## src/rtl/avl_bus_arbiter_if.sv

```systemverilog
// Avalon-style bus bundle between N masters, the arbiter and one shared slave.
// The slave modport is the arbiter's view; master is the surrounding environment.
interface avl_bus_arbiter_if #(
  parameter int MASTER_NUM = 2
);
  logic [32*MASTER_NUM-1:0] m_address;
  logic [4*MASTER_NUM-1:0]  m_byte_en;
  logic [MASTER_NUM-1:0]    m_read;
  logic [MASTER_NUM-1:0]    m_write;
  logic [32*MASTER_NUM-1:0] m_write_data;
  logic [MASTER_NUM-1:0]    m_begin_burst_transfer;
  logic [8*MASTER_NUM-1:0]  m_burst_count;
  logic [MASTER_NUM-1:0]    m_request_ready;
  logic [32*MASTER_NUM-1:0] m_read_data;
  logic [MASTER_NUM-1:0]    m_read_data_valid;
  logic [MASTER_NUM-1:0]    m_resp_ready;

  logic [31:0] s_address;
  logic [3:0]  s_byte_en;
  logic        s_read;
  logic        s_write;
  logic [31:0] s_write_data;
  logic        s_begin_burst_transfer;
  logic [7:0]  s_burst_count;
  logic        s_request_ready;
  logic [31:0] s_read_data;
  logic        s_read_data_valid;
  logic        s_resp_ready;

  modport slave (
    input  m_address, m_byte_en, m_read, m_write, m_write_data,
           m_begin_burst_transfer, m_burst_count, m_resp_ready,
           s_request_ready, s_read_data, s_read_data_valid,
    output m_request_ready, m_read_data, m_read_data_valid,
           s_address, s_byte_en, s_read, s_write, s_write_data,
           s_begin_burst_transfer, s_burst_count, s_resp_ready
  );

  modport master (
    output m_address, m_byte_en, m_read, m_write, m_write_data,
           m_begin_burst_transfer, m_burst_count, m_resp_ready,
           s_request_ready, s_read_data, s_read_data_valid,
    input  m_request_ready, m_read_data, m_read_data_valid,
           s_address, s_byte_en, s_read, s_write, s_write_data,
           s_begin_burst_transfer, s_burst_count, s_resp_ready
  );
endinterface

```

## src/rtl/avl_bus_arbiter.sv

```systemverilog
// N-to-1 round-robin command arbiter with grant lock on stall and an in-order
// read-response router driven by a FIFO of originating master IDs.
//
// state  | meaning
// IDLE   | choose first requester from rr pointer, forward it combinationally
// LOCKED | previous command stalled; keep forwarding lock_q until accepted or dropped
module avl_bus_arbiter #(
  parameter int MASTER_NUM      = 2,
  parameter int OUTSTANDING_MAX = 4,
  parameter int IDW             = $clog2(MASTER_NUM)
) (
  input  logic              clk,
  input  logic              rest,
  avl_bus_arbiter_if.slave  bus
);

  localparam int AW = $clog2(OUTSTANDING_MAX);

  typedef enum logic {IDLE, LOCKED} state_t;

  state_t                state_q, state_d;
  logic [IDW-1:0]        lock_q, lock_d;
  logic [IDW-1:0]        rr_q, rr_d;
  logic [IDW-1:0]        winner, cand, gnt_id, head;
  logic [MASTER_NUM-1:0] req;
  logic                  gnt_valid, is_read, blocked, accept, push, pop;
  logic                  fifo_empty, fifo_full, resp_ready;

  logic [IDW-1:0]        id_mem [OUTSTANDING_MAX];
  logic [AW-1:0]         wr_ptr_q, rd_ptr_q;
  logic [AW:0]           count_q;

  function automatic logic [IDW-1:0] next_idx(input logic [IDW-1:0] i);
    if (i == IDW'(MASTER_NUM - 1)) return '0;
    return i + 1'b1;
  endfunction

  assign req = bus.m_read | bus.m_write;

  // Scan downwards so the requester closest to rr_q is the last one written.
  always_comb begin
    winner = rr_q;
    cand   = '0;
    for (int k = MASTER_NUM - 1; k >= 0; k--) begin
      cand = IDW'((int'(rr_q) + k) % MASTER_NUM);
      if (req[cand]) winner = cand;
    end
  end

  assign gnt_id    = (state_q == LOCKED) ? lock_q : winner;
  assign gnt_valid = (state_q == LOCKED) ? req[lock_q] : (|req);
  assign is_read   = bus.m_read[gnt_id];
  assign blocked   = is_read & fifo_full & ~pop;
  assign accept    = gnt_valid & ~blocked & bus.s_request_ready;
  assign push      = accept & is_read;

  always_comb begin
    bus.s_address              = '0;
    bus.s_byte_en              = '0;
    bus.s_read                 = 1'b0;
    bus.s_write                = 1'b0;
    bus.s_write_data           = '0;
    bus.s_begin_burst_transfer = 1'b0;
    bus.s_burst_count          = '0;
    bus.m_request_ready        = '0;
    if (gnt_valid) begin
      bus.s_address              = bus.m_address[int'(gnt_id)*32 +: 32];
      bus.s_byte_en              = bus.m_byte_en[int'(gnt_id)*4 +: 4];
      bus.s_write_data           = bus.m_write_data[int'(gnt_id)*32 +: 32];
      bus.s_begin_burst_transfer = bus.m_begin_burst_transfer[gnt_id];
      bus.s_burst_count          = bus.m_burst_count[int'(gnt_id)*8 +: 8];
      bus.s_read                 = is_read & ~blocked;
      bus.s_write                = ~is_read;
      bus.m_request_ready[gnt_id] = accept;
    end
  end

  always_comb begin
    state_d = state_q;
    lock_d  = lock_q;
    rr_d    = rr_q;
    case (state_q)
      IDLE: begin
        if (gnt_valid) begin
          if (accept) begin
            rr_d = next_idx(winner);
          end else begin
            state_d = LOCKED;
            lock_d  = winner;
          end
        end
      end
      LOCKED: begin
        if (!req[lock_q]) begin
          state_d = IDLE;
        end else if (accept) begin
          rr_d    = next_idx(lock_q);
          state_d = IDLE;
        end
      end
      default: state_d = IDLE;
    endcase
  end

  always_ff @(posedge clk or negedge rest) begin
    if (!rest) begin
      state_q <= IDLE;
      lock_q  <= '0;
      rr_q    <= '0;
    end else begin
      state_q <= state_d;
      lock_q  <= lock_d;
      rr_q    <= rr_d;
    end
  end

  // Response routing: the FIFO head names the master owed the next beat.
  assign head       = id_mem[rd_ptr_q];
  assign fifo_empty = (count_q == '0);
  assign fifo_full  = (count_q == (AW+1)'(OUTSTANDING_MAX));

  always_comb begin
    bus.m_read_data_valid = '0;
    resp_ready            = 1'b1;
    if (!fifo_empty) begin
      bus.m_read_data_valid[head] = bus.s_read_data_valid;
      resp_ready                  = bus.m_resp_ready[head];
    end
  end

  assign bus.s_resp_ready = resp_ready;
  assign bus.m_read_data  = {MASTER_NUM{bus.s_read_data}};
  assign pop              = ~fifo_empty & bus.s_read_data_valid & resp_ready;

  always_ff @(posedge clk) begin
    if (push) id_mem[wr_ptr_q] <= gnt_id;
  end

  always_ff @(posedge clk or negedge rest) begin
    if (!rest) begin
      wr_ptr_q <= '0;
      rd_ptr_q <= '0;
      count_q  <= '0;
    end else begin
      if (push) wr_ptr_q <= wr_ptr_q + 1'b1;
      if (pop)  rd_ptr_q <= rd_ptr_q + 1'b1;
      case ({push, pop})
        2'b10:   count_q <= count_q + 1'b1;
        2'b01:   count_q <= count_q - 1'b1;
        default: count_q <= count_q;
      endcase
    end
  end

endmodule

```

## src/flat_wrapper.sv

```systemverilog
// flat-port wrapper written by rule: the top's interface ports become plain ports
module avl_bus_arbiter_flat 
#(
  parameter int MASTER_NUM      = 2,
  parameter int OUTSTANDING_MAX = 4,
  parameter int IDW             = $clog2(MASTER_NUM)
)
  (clk, rest, bus_m_address, bus_m_byte_en, bus_m_read, bus_m_write, bus_m_write_data, bus_m_begin_burst_transfer, bus_m_burst_count, bus_m_resp_ready, bus_s_request_ready, bus_s_read_data, bus_s_read_data_valid, bus_m_request_ready, bus_m_read_data, bus_m_read_data_valid, bus_s_address, bus_s_byte_en, bus_s_read, bus_s_write, bus_s_write_data, bus_s_begin_burst_transfer, bus_s_burst_count, bus_s_resp_ready);
  avl_bus_arbiter_if #(.MASTER_NUM(MASTER_NUM)) bus_i ();
  input  logic clk;
  input  logic rest;
  input wire logic [$bits(bus_i.m_address)-1:0] bus_m_address;
  input wire logic [$bits(bus_i.m_byte_en)-1:0] bus_m_byte_en;
  input wire logic [$bits(bus_i.m_read)-1:0] bus_m_read;
  input wire logic [$bits(bus_i.m_write)-1:0] bus_m_write;
  input wire logic [$bits(bus_i.m_write_data)-1:0] bus_m_write_data;
  input wire logic [$bits(bus_i.m_begin_burst_transfer)-1:0] bus_m_begin_burst_transfer;
  input wire logic [$bits(bus_i.m_burst_count)-1:0] bus_m_burst_count;
  input wire logic [$bits(bus_i.m_resp_ready)-1:0] bus_m_resp_ready;
  input wire logic [$bits(bus_i.s_request_ready)-1:0] bus_s_request_ready;
  input wire logic [$bits(bus_i.s_read_data)-1:0] bus_s_read_data;
  input wire logic [$bits(bus_i.s_read_data_valid)-1:0] bus_s_read_data_valid;
  output wire logic [$bits(bus_i.m_request_ready)-1:0] bus_m_request_ready;
  output wire logic [$bits(bus_i.m_read_data)-1:0] bus_m_read_data;
  output wire logic [$bits(bus_i.m_read_data_valid)-1:0] bus_m_read_data_valid;
  output wire logic [$bits(bus_i.s_address)-1:0] bus_s_address;
  output wire logic [$bits(bus_i.s_byte_en)-1:0] bus_s_byte_en;
  output wire logic [$bits(bus_i.s_read)-1:0] bus_s_read;
  output wire logic [$bits(bus_i.s_write)-1:0] bus_s_write;
  output wire logic [$bits(bus_i.s_write_data)-1:0] bus_s_write_data;
  output wire logic [$bits(bus_i.s_begin_burst_transfer)-1:0] bus_s_begin_burst_transfer;
  output wire logic [$bits(bus_i.s_burst_count)-1:0] bus_s_burst_count;
  output wire logic [$bits(bus_i.s_resp_ready)-1:0] bus_s_resp_ready;
  assign bus_i.m_address = bus_m_address;
  assign bus_i.m_byte_en = bus_m_byte_en;
  assign bus_i.m_read = bus_m_read;
  assign bus_i.m_write = bus_m_write;
  assign bus_i.m_write_data = bus_m_write_data;
  assign bus_i.m_begin_burst_transfer = bus_m_begin_burst_transfer;
  assign bus_i.m_burst_count = bus_m_burst_count;
  assign bus_i.m_resp_ready = bus_m_resp_ready;
  assign bus_i.s_request_ready = bus_s_request_ready;
  assign bus_i.s_read_data = bus_s_read_data;
  assign bus_i.s_read_data_valid = bus_s_read_data_valid;
  assign bus_m_request_ready = bus_i.m_request_ready;
  assign bus_m_read_data = bus_i.m_read_data;
  assign bus_m_read_data_valid = bus_i.m_read_data_valid;
  assign bus_s_address = bus_i.s_address;
  assign bus_s_byte_en = bus_i.s_byte_en;
  assign bus_s_read = bus_i.s_read;
  assign bus_s_write = bus_i.s_write;
  assign bus_s_write_data = bus_i.s_write_data;
  assign bus_s_begin_burst_transfer = bus_i.s_begin_burst_transfer;
  assign bus_s_burst_count = bus_i.s_burst_count;
  assign bus_s_resp_ready = bus_i.s_resp_ready;
  avl_bus_arbiter #(.MASTER_NUM(MASTER_NUM), .OUTSTANDING_MAX(OUTSTANDING_MAX), .IDW(IDW)) u_core (.clk(clk), .rest(rest), .bus(bus_i));
endmodule
```

## config.mk

```make
export PLATFORM = asap7
export DESIGN_NAME = avl_bus_arbiter_flat
export DESIGN_NICKNAME = d
export VERILOG_FILES = /design/src/rtl/avl_bus_arbiter_if.sv /design/src/rtl/avl_bus_arbiter.sv /design/src/flat_wrapper.sv
export SDC_FILE = /design/constraint.sdc
export NUM_CORES = 1
export LEC_CHECK = 0
export ABC_AREA = 1
export BUFFER_PORTS_ARGS = -buffer_cell BUFx4_ASAP7_75t_R
export CORE_UTILIZATION = 34
export CORNER = BC
export DETAILED_ROUTE_END_ITERATION = 10
export PLACE_DENSITY = 0.81
export SLEW_MARGIN = 20
export SYNTH_ARGS = -nofsm -noshare
export SYNTH_HDL_FRONTEND = slang
export SYNTH_SLANG_ARGS = --single-unit
```

## constraint.sdc

```tcl
# times in ps, capacitances in fF
create_clock -name clk -period 230 [get_ports clk]
set_input_delay 0 -clock clk [delete_from_list [all_inputs] [get_ports clk]]
set_output_delay 0 -clock clk [all_outputs]
set_load 3 [all_outputs]
```

---- Word-level counts from Yosys, hierarchy flattened ----
Memories as Yosys holds them, arrays and structs flattened.
Index checks and enable logic that the tools add are counted.
storage, ports and cells
  register bits after elaboration ......... 10
  output and inout bits ................... 148
  word-level logic and storage cells ...... 110
  bits of input ports ..................... 196
  memories ................................ 1
  RAM bits ................................ 4
cells by class
  equal/unequal tests ..................... 7
  shift-type cells ........................ 4
  magnitude comparators ................... 7
  add/subtract/negate cells ............... 7
  bitwise logic cells ..................... 17
  muxes and demuxes ....................... 54
  reduce and logical (&&, ||, !) cells .... 7
memory list
  memory         words  bits a word  read ports  clocked after memory_dff  wr ports  RTL line               text
  u_core.id_mem  4      1            1           0                         1         avl_bus_arbiter.sv:29  logic [IDW-1:0] id_mem [OUTSTANDING_MAX];
operators with widths
  kind                                                                          count
  64-bit by 7-bit variable part select with 32-bit output                       2
  32-bit two-way mux                                                            2
  1-bit two-way mux                                                             43
  16-bit by 5-bit variable part select with 8-bit output                        1
  1-bit by 2-bit less-than comparator with 1-bit output, second input constant  5
  1-bit bitwise AND                                                             8
  8-bit two-way mux                                                             1
  8-bit by 4-bit variable part select with 4-bit output                         1
  1-bit NOT                                                                     6
  3-bit one-hot mux with 2 select lines                                         1
  2-bit by 1-bit adder with 2-bit output, second input constant                 2
  2-bit bitwise AND                                                             2
  2-bit two-way mux                                                             2
  4-bit two-way mux                                                             1
  2-bit by 1-bit != test with 1-bit output, second input constant               2
  2-bit != test, second input constant                                          2
  1-bit one-hot mux with 2 select lines                                         2
  4-bit AND reduction                                                           1
  1-bit adder, second input constant                                            3
  3-bit by 1-bit adder with 3-bit output, second input constant                 1
  3-bit equality test, second input constant                                    1
  3-bit logical NOT                                                             1
  3-bit AND reduction                                                           1
  3-bit by 1-bit subtractor with 3-bit output, second input constant            1
  8 further kinds                                                               11

---- Depth between registers and ports, before layout ----
Gate-level depths: netlist (run 1).
  word-level depth ........................ 20
  gate-level depth with buffers ........... 13
  depth with buffers taken out ............ 12

---- Least setup slack after synthesis (run 1) ----
No wires, ideal clock.
  kind .................................... reg-to-reg
  start point ............................. register u_core.rd_ptr_q[0]
  end point ............................... register u_core.count_q[0]
  setup time .............................. 15.5 ps
  slack ................................... -25.2 ps
  clock period less this slack ............ 255.2 ps
  arrival ................................. 239.7 ps
  stages on the path, launching flop included .. 12
  required time ........................... 214.5 ps
  buffers on the path ..................... 0
  cell sequence ........................... DFFASRHQNx1 -> INVx2 -> OAI21x1 -> NOR2x2 -> NOR2x2 -> AND2x4 -> OAI21x1 -> AOI21x1 -> NAND3x2 -> NAND2x2 -> NAND2x1 -> XNOR2x1
between the ends
  cells in the longest elaborated chain, start to end .. 13
  elaborated cells on any way between the ends .. 15
  classes of those cells .................. 2 x eq/ne; 4 x mux; 7 x bitwise; 1 x reduce/logical; 1 x memory
RTL lines
  what                                                                                          RTL line                text
  from (decl)                                                                                   avl_bus_arbiter.sv:30   logic [AW-1:0] wr_ptr_q, rd_ptr_q;
  from (signal assigned)                                                                        avl_bus_arbiter.sv:146  if (pop) rd_ptr_q <= rd_ptr_q + 1'b1;
  memory 4 x 1 bit *                                                                            --
  1-bit two-way mux (not written as such) * (2 in a row)                                        avl_bus_arbiter.sv:127  resp_ready = bus.m_resp_ready[head];
  1-bit two-way mux *                                                                           avl_bus_arbiter.sv:125  if (!fifo_empty) begin
  1-bit bitwise AND *                                                                           avl_bus_arbiter.sv:133  assign pop = ~fifo_empty & bus.s_read_data_valid & resp_ready;
  1-bit NOT                                                                                     avl_bus_arbiter.sv:53   assign blocked = is_read & fifo_full & ~pop;
  1-bit bitwise AND                                                                             avl_bus_arbiter.sv:53
  1-bit NOT                                                                                     avl_bus_arbiter.sv:54   assign accept = gnt_valid & ~blocked & bus.s_request_ready;
  1-bit bitwise AND (2 in a row)                                                                avl_bus_arbiter.sv:54
  1-bit bitwise AND                                                                             avl_bus_arbiter.sv:55   assign push = accept & is_read;
  2-bit by 1-bit equality test with 1-bit output / 2-bit equality test (equally long branches)  avl_bus_arbiter.sv:147  case ({push, pop})
  3-bit one-hot mux with 2 select lines / 2-bit nonzero test (equally long branches)            --
  to (signal assigned)                                                                          avl_bus_arbiter.sv:148  2'b10: count_q <= count_q + 1'b1;
  to (signal assigned)                                                                          avl_bus_arbiter.sv:149  2'b01: count_q <= count_q - 1'b1;
  to (signal assigned)                                                                          avl_bus_arbiter.sv:150  default: count_q <= count_q;
  to (decl)                                                                                     avl_bus_arbiter.sv:31   logic [AW:0] count_q;
Every way passes the cells marked *; elsewhere a longest branch is shown, timed or not. The select of a mux whose other input is x is not followed.
A chain may end at the register's enable or synchronous reset.

---- Worst setup path in the final report (run 1) ----
  start point ............................. register u_core.lock_q
  end point ............................... output bus_m_request_ready[1]
between the ends
  cells in the longest elaborated chain, start to end .. 10
  elaborated cells on any way between the ends .. 18
  classes of those cells .................. 2 x order compare; 9 x mux; 6 x bitwise; 1 x reduce/logical
RTL lines
  what                                                  RTL line                text
  from (decl)                                           avl_bus_arbiter.sv:22   logic [IDW-1:0] lock_q, lock_d;
  from (signal assigned)                                avl_bus_arbiter.sv:112  lock_q <= lock_d;
  1-bit two-way mux                                     avl_bus_arbiter.sv:50   assign gnt_id = (state_q == LOCKED) ? lock_q : winner;
  1-bit two-way mux (not written as such) (2 in a row)  avl_bus_arbiter.sv:52   assign is_read = bus.m_read[gnt_id];
  1-bit bitwise AND (2 in a row)                        avl_bus_arbiter.sv:53
  1-bit NOT                                             avl_bus_arbiter.sv:54
  1-bit bitwise AND (2 in a row)                        avl_bus_arbiter.sv:54
  2-bit bitwise AND (no source line)                    --
  2-bit two-way mux *                                   avl_bus_arbiter.sv:66   if (gnt_valid) begin
  to (decl)                                             flat_wrapper.sv:23      output wire logic [$bits(bus_i.m_request_ready)-1:0] bus_m_request_ready;
Marked as above.

==> flow_summary_export.csv, run 1 <==
group,metric,value,unit
status,outcome,"complete, but fails checks",
status,violations,"setup timing",
power_and_ir_drop,combPwrFrac,91.6,%
synthesis,synth_cell_types,30,
worst_setup_path,rr_worst_depth,13,
hold_path,hold_depth,0,
worst_setup_path,slowest_stage,"DFFASRHQNx1",
finish,layout-drive-gt1-share,82.6,%
drt,drt_iter0_markers,77,
grt,grt_pass1_wl,2.39,mm
power_and_ir_drop,switching_power,1350,uW
synthesis,yosys.area_share.simple,17.7,%
drt,dr_wl_m3,777,um
drt,drt-m2-wl,507,um
grt,grt_max_degree,28,
worst_setup_path,path_buf_inv,4,
synthesis,netlist_area,39.0,um^2
drt,vias_per_cell,6.63,
worst_setup_path,cp_num_cells,9,
sta,finalHoldViolations,0,
clock_network,clock_path_buffers,2,
drt,via_count,4526,
sta,rsz0062_at_grt,"yes",
clock_network,numCtsBuffers,3,
synthesis,synth_cells,374,
drt,wirelength,1.71,mm
synthesis,synth_compound_area_share,47.8,%
drt,drc_errors,0,
sta,slew-limit-headroom,86.8,%
drt,m4_wirelength,217,um
synthesis,ys_ff_latch,14,
clock_network,cts.sinks,14,
worst_setup_path,crit_arrival,240,ps
floorplan,num_io_pins,344,
power_and_ir_drop,p_clk_share,2.0,%
worst_setup_path,cpLargestDelayFamily,"buffers and inverters",
worst_setup_path,crit_chain,"AND2x4, OA22x2, BUFx6f, BUFx6f, AOI21x1, OAI21x1, BUFx3, NOR2x1, BUFx4f",
run,maxCapViolCount,0,
worst_setup_path,path_max_fanout,3,
placement,dp_hpwl,1.35,mm
synthesis,synth_fa_ha_area_share,0,%
grt,grt_overflow_total,0,
finish,nets,802,
grt,grt_pass1_vias,4387,
finish,area_delta_synth_final,86.5,%
clock_network,cts_tree,"done",
clock_network,clk_latency,37,ps
worst_setup_path,critical-path-max-stage-delay,54,ps
placement,portBuffers,247,
drt,ant_nets,0,
finish,fin_util,64.9,%
sta,worstMarginPinSlew,42.3,ps
hold_path,hp-class,"input port to output pin",
sta,finalSetupTns,-109,ps
floorplan,die_y,12.7,um
power_and_ir_drop,leakage,0.0525,uW
sta,skew,2.08,ps
power_and_ir_drop,p_int,2000,uW
placement,place.gp.congestion,0.546,
floorplan,die_area,161,um^2
worst_setup_path,critical_path_class,"register to output pin",
synthesis,syn_avg_cell_area,0.104,um^2
power_and_ir_drop,power_density,46100,nW/um^2
sta,setup_viol,52,
sta,hold_slack,0.0943,ps
worst_setup_path,end_kind,"output pin",
clock_network,htree_num_levels,1,
power_and_ir_drop,sw_frac_of_total,40.4,%
worst_setup_path,worstPathRequired,230,ps
floorplan,core.rowCount,39,
floorplan,fp.coreArea,112,um^2
floorplan,initial_core_util,34.8,%
synthesis,synth_xor_area_share,2.09,%
worst_setup_path,cp_common_cell,"BUFx6f",
sta,drv_slew,0,
drt,post_drt_wl_per_cell,2.50,um
finish,antenna_cells,0,
sta,post-route-min-period,240,ps
clock_network,clk_pin_slew,14,ps
sta,fin_ws,-9.73,ps
sta,finalCritPeriodShare,104,%
synthesis,synth_comb_area_leader,"compound AO/OA/AOI/OAI gates",
worst_setup_path,worstSetupStartpointType,"register",
power_and_ir_drop,ir_drop,0.0195,V
synthesis,synth-seq-area-share,12.7,%
sta,max_freq,4.17,GHz
drt,firstDrtPassIters,2,
grt,grt_use_total,11.7,%
clock_network,ctsRootBufferMaster,"BUFx4",
floorplan,fp.dieW,12.7,um
synthesis,yosys_warnings,1,
power_and_ir_drop,seqPwrFrac,6.4,%
placed cells by master (no fill, tap or decap), types with 5 or more instances in the layout:
master and count:
BUFx4 183, OA21x2 154, BUFx6f 69, BUFx3 27, INVx1 18, BUFx12f 17, OAI21x1 16, NOR2x1 14
NAND2x1 13, BUFx4f 11, DFFASRHQNx1 10, TIEHIx1 10, NOR2x2 9, NAND2x2 6, AND2x2 5, NAND3x1 5
sequential cells by signal, indices dropped and copies added, names as in the netlist:
name             count
u_core.lock_q        1
u_core.id_mem        4
u_core.wr_ptr_q      2
u_core.rr_q          1
u_core.rd_ptr_q      2
u_core.count_q       3
u_core.state_q       1
per-stage QoR:
step           setup WS, ps  cell area, um^2  total power (uW)  instances
5_1_grt               -17.3             72.7              3450        683
6_report              -9.73             72.7              3350        683
2_1_floorplan         -25.0             39.4              1890        383
3_3_place_gp           4.96             63.2              2700        646
4_1_cts               -12.9             70.1              3150        679
3_5_place_dp          -1.86             63.2              2720        646
worst paths after layout:
check / from / to / slack, ps
worst max-delay path: u_core.lock_q$_DFFE_PN0P_ / bus_m_request_ready[1] / -10
worst min-delay path: bus_s_read_data[31] / bus_m_read_data[63] / 0.09
worst max register to register: u_core.rd_ptr_q[1]$_DFFE_PN0P_ / u_core.count_q[1]$_DFFE_PN0P_ / 0.2
worst min register to register: u_core.count_q[0]$_DFFE_PN0P_ / u_core.count_q[0]$_DFFE_PN0P_ / 53
max in group asynchronous: rest / u_core.wr_ptr_q[1]$_DFFE_PN0P_ / 217
min in group asynchronous: rest / u_core.count_q[0]$_DFFE_PN0P_ / 0.9
power groups by stage:
stage	clock, uW	sequential [uW]	combinational (uW)
detailed placement	0	212	2510
global route	70.6	218	3160
CTS	67.3	215	2870
global placement	0	212	2490
finish	67.0	215	3070
floorplan	0	220	1670
cell families (layout without fill, tap and decap cells):
logic type | after synthesis | count (layout)
compound gates | 179 | 179
simple gates | 63 | 63
flops | 14 | 14
other cells | 1 | 10
xor+xnor | 5 | 5
buf+inv | 112 | 334
timing repair:
| action | in CTS | in global routing |
|---|---|---|
| setup buffers | 19 | 1 |
| pin swaps | 16 | 10 |
| resized for setup | 121 | 65 |
| endpoints found under the hold margin | 10 | 0 |
| setup endpoints to repair | 82 | 87 |
| cloned | 8 | 4 |
| hold buffers | 3 | 0 |
area by class of cell:
class | count | area (um^2)
Fill cell | 541 | 39.3
Multi-Input combinational cell | 247 | 26.7
Tie cell | 10 | 0.437
Clock buffer | 4 | 0.379
Tap cell | 78 | 2.27
Inverter | 23 | 1.20
Timing Repair Buffer | 307 | 36.8
Sequential cell | 14 | 4.96
cells in the mapped netlist, drive strengths merged:
| library cell | count | area share, % |
|---|---|---|
| DFFHQN | 4 | 3.0 |
| INV | 23 | 2.8 |
| OA22 | 1 | 0.37 |
| AO21 | 3 | 0.71 |
| AND3 | 3 | 0.67 |
| NOR2 | 23 | 5.9 |
| BUF | 89 | 17 |
| NAND2 | 19 | 5.0 |
| NAND3 | 6 | 2.8 |
| XNOR2 | 1 | 0.45 |
| AOI21 | 4 | 1.2 |
| OAI21 | 16 | 4.8 |
| OR4 | 1 | 0.26 |
| TIEHI | 1 | 0.11 |
| OR3 | 1 | 0.22 |
| DFFASRHQN | 10 | 9.7 |
| NOR3 | 1 | 0.41 |
| AND2 | 8 | 2.1 |
| OA21 | 154 | 40 |
| XOR2 | 4 | 1.6 |
| AND4 | 1 | 0.26 |
| AOI211 | 1 | 0.45 |
layer usage:
| metal | track usage [%] | share of wire (%) |
|---|---|---|
| M4 | 5.37 | 13 |
| M5 | 6.35 | 10 |
| M6 | 2.26 | 1.9 |
| M7 | 0 | 0 |
| M3 | 22.9 | 45 |
| M2 | 21.9 | 30 |
No activity file was read; power rests on OpenSTA's default activity.
==> inputs of run 2 (changes only) <==
--- a/config.mk
+++ b/config.mk
@@ -7,9 +7,11 @@
 export LEC_CHECK = 0
 export ABC_AREA = 1
 export BUFFER_PORTS_ARGS = -buffer_cell BUFx4_ASAP7_75t_R
+export CORE_ASPECT_RATIO = 0.8
 export CORE_UTILIZATION = 34
 export CORNER = BC
 export DETAILED_ROUTE_END_ITERATION = 10
+export HOLD_SLACK_MARGIN = 6.0
 export PLACE_DENSITY = 0.81
 export SLEW_MARGIN = 20
 export SYNTH_ARGS = -nofsm -noshare
==> run 2 against run 1 <==
Compared with the run above: the flow still finishes with violations (setup timing); clock-buffer cell count did not move; routed wire length fell by 3.8%; maximum frequency rose by 2.6%; critical path type is now register to register; largest cell class unchanged.
==> flow_summary_export.csv, run 2 (same netlist as run 1, synthesis figures left out) <==
group,metric,value,unit
status,outcome,"complete, but fails checks",
status,violations,"setup timing",
placement,placed_area,62.3,um^2
finish,reg_top3,"u_core.id_mem: 4 flops, u_core.count_q: 3 flops",
drt,wirelength,1.65,mm
clock_network,clock_path_buffers,2,
clock_network,numCtsBuffers,3,
worst_setup_path,worstPathRequired,254,ps
floorplan,initial_core_util,34.6,%
sta,post-route-min-period,234,ps
power_and_ir_drop,power_density,44700,nW/um^2
worst_setup_path,crit_arrival,258,ps
drt,drc_errors,0,
sta,rsz0062_at_grt,"yes",
floorplan,fp.dieW,14.0,um
drt,m4_wirelength,221,um
finish,area_delta_synth_final,82.9,%
clock_network,ctsRootBufferMaster,"BUFx4",
worst_setup_path,crit_chain,"BUFx6f, INVx6, NOR2x2, NOR2x2, NOR2x2, AND2x4, OAI21x1, AOI21x1, BUFx3, NAND3x2, NAND2x2, NOR2x1, NOR2x1, NAND2x2",
power_and_ir_drop,power,3180,uW
sta,slew-limit-headroom,86.7,%
sta,hold_slack,11.2,ps
floorplan,core.rowCount,35,
run,maxCapViolCount,0,
sta,worstMarginPinSlew,42.6,ps
power_and_ir_drop,seqPwrFrac,6.7,%
worst_setup_path,critical-path-max-stage-delay,43,ps
grt,grt_max_degree,45,
worst_setup_path,worstSetupStartpointType,"register",
drt,firstDrtPassIters,4,
sta,setup_viol,40,
placement,dp_worst_setup_slack,-8.13,ps
floorplan,fp.coreArea,113,um^2
finish,top_register,"u_core.id_mem",
floorplan,num_io_pins,344,
power_and_ir_drop,switching_power,1330,uW
clock_network,htree_num_levels,1,
grt,grt_overflow_total,0,
finish,final_cells,693,
finish,nets,820,
placement,post-place-cells,630,
drt,ant_nets,0,
finish,final_area,71.3,um^2
finish,largest_register_ffs,4,
power_and_ir_drop,combPwrFrac,91.0,%
grt,grt_pass1_vias,4456,
power_and_ir_drop,p_clk_share,2.3,%
finish,layout-drive-gt1-share,83.1,%
sta,finalCritPeriodShare,102,%
grt,grt_use_total,11.1,%
sta,drv_slew,0,
drt,dr_wl_m3,695,um
worst_setup_path,r2r_slack,-4,ps
placement,dp_hpwl,1.23,mm
placement,portBuffers,247,
clock_network,cts.sinks,14,
power_and_ir_drop,ir_drop,0.00922,V
grt,grt_pass1_wl,2.32,mm
finish,final_cell_mix,"BUFx4 (198), OA21x2 (154), BUFx6f (59)",
finish,antenna_cells,0,
finish,final_common_cell,"BUFx4",
drt,post_drt_wl_per_cell,2.37,um
worst_setup_path,end_kind,"register",
sta,finalHoldViolations,0,
worst_setup_path,slowest_stage,"DFFASRHQNx1",
floorplan,die_area,162,um^2
placement,place.gp.congestion,0.620,
hold_path,hp-class,"input port to async pin",
clock_network,clk_latency,37,ps
power_and_ir_drop,sw_frac_of_total,41.8,%
drt,drt_iter0_markers,68,
power_and_ir_drop,p_int,1850,uW
sta,max_freq,4.28,GHz
sta,skew,1.54,ps
finish,fill_cells,570,
drt,via_count,4582,
floorplan,die_y,11.6,um
sta,fin_ws,-3.68,ps
power_and_ir_drop,leakage,0.0490,uW
drt,vias_per_cell,6.61,
worst_setup_path,critical_path_class,"register to register",
worst_setup_path,path_max_fanout,4,
clock_network,cts_tree,"done",
clock_network,clk_pin_slew,14,ps
drt,drt-m2-wl,560,um
worst_setup_path,cp_common_cell,"NOR2x2",
## run 2: cell types whose count changed in the layout (fill, tap and decap cells not counted)
cell	delta
BUFx2	+33
BUFx6f	-10
BUFx4	+15
BUFx3	-1
INVx3	+1
INVx6	+1
INVx5	-2
BUFx12f	-9
BUFx4f	-10
## run 2: worst paths after layout
kind / from / endpoint / cells past startpoint
setup / recovery: u_core.rd_ptr_q[1]$_DFFE_PN0P_ / u_core.count_q[1]$_DFFE_PN0P_ / 14
hold / removal: rest / u_core.rd_ptr_q[0]$_DFFE_PN0P_ / 5
setup reg to reg: u_core.rd_ptr_q[1]$_DFFE_PN0P_ / u_core.count_q[1]$_DFFE_PN0P_ / 14
hold reg to reg: u_core.wr_ptr_q[1]$_DFFE_PN0P_ / u_core.id_mem[1]$_DFFE_PP_ / 2
max in group asynchronous: rest / u_core.wr_ptr_q[1]$_DFFE_PN0P_ / 5
min in group clk: bus_s_request_ready / u_core.id_mem[2]$_DFFE_PP_ / 5
## run 2: critical path, delay by kind of cell (launching register included)
family / cells / cell delay (ps)
buffers and inverters: 3 / 43
AO/OA/AOI/OAI: 2 / 22
flip-flops: 1 / 43
AND/OR/NAND/NOR: 9 / 108
## run 2: power groups by stage
stage	Sequential [uW]	Combinational, uW	Clock [uW]
2_1_floorplan	220	1670	0
3_3_place_gp	219	2430	0
3_5_place_dp	220	2450	0
4_1_cts	215	2700	74.2
5_1_grt	217	2990	76.4
6_report	214	2900	73.6
## run 2: timing repair
action,CTS,global route
setup buffers,11,5
hold endpoints to repair,78,0
endpoints found under the setup margin,87,88
gates cloned,3,3
resized for setup,58,80
pin swaps,50,30
hold buffers,37,0
## run 2: area by class of cell
| cell class | instances | area [um^2] | area share (%) |
|---|---|---|---|
| multi-input combinational | 247 | 26.7 | 37.4 |
| sequential | 14 | 4.96 | 6.95 |
| tap | 70 | 2.04 | 2.86 |
| clock buffer | 4 | 0.423 | 0.593 |
| inverter | 23 | 1.18 | 1.66 |
| timing repair buffer | 325 | 35.6 | 49.9 |
| tie | 10 | 0.437 | 0.613 |
## run 2: metrics by stage
stage,utilization [%],setup TNS [ps]
after floorplan,-,-171
after global placement,55.2,-7.02
after detailed placement,55.2,-37.9
after CTS,60.8,-16.8
after global routing,63.2,-467
final,63.2,-44.6
## run 2: metal layers
layer / part of all wire (%) / GRT usage [%] / up-vias
M7: 0 / 0 / -
M6: 0 / 0 / 0
M5: 10 / 6.34 / 0
M4: 13 / 5.46 / 233
M3: 42 / 20.0 / 454
M2: 34 / 23.0 / 2205
M1: - / - / 1690
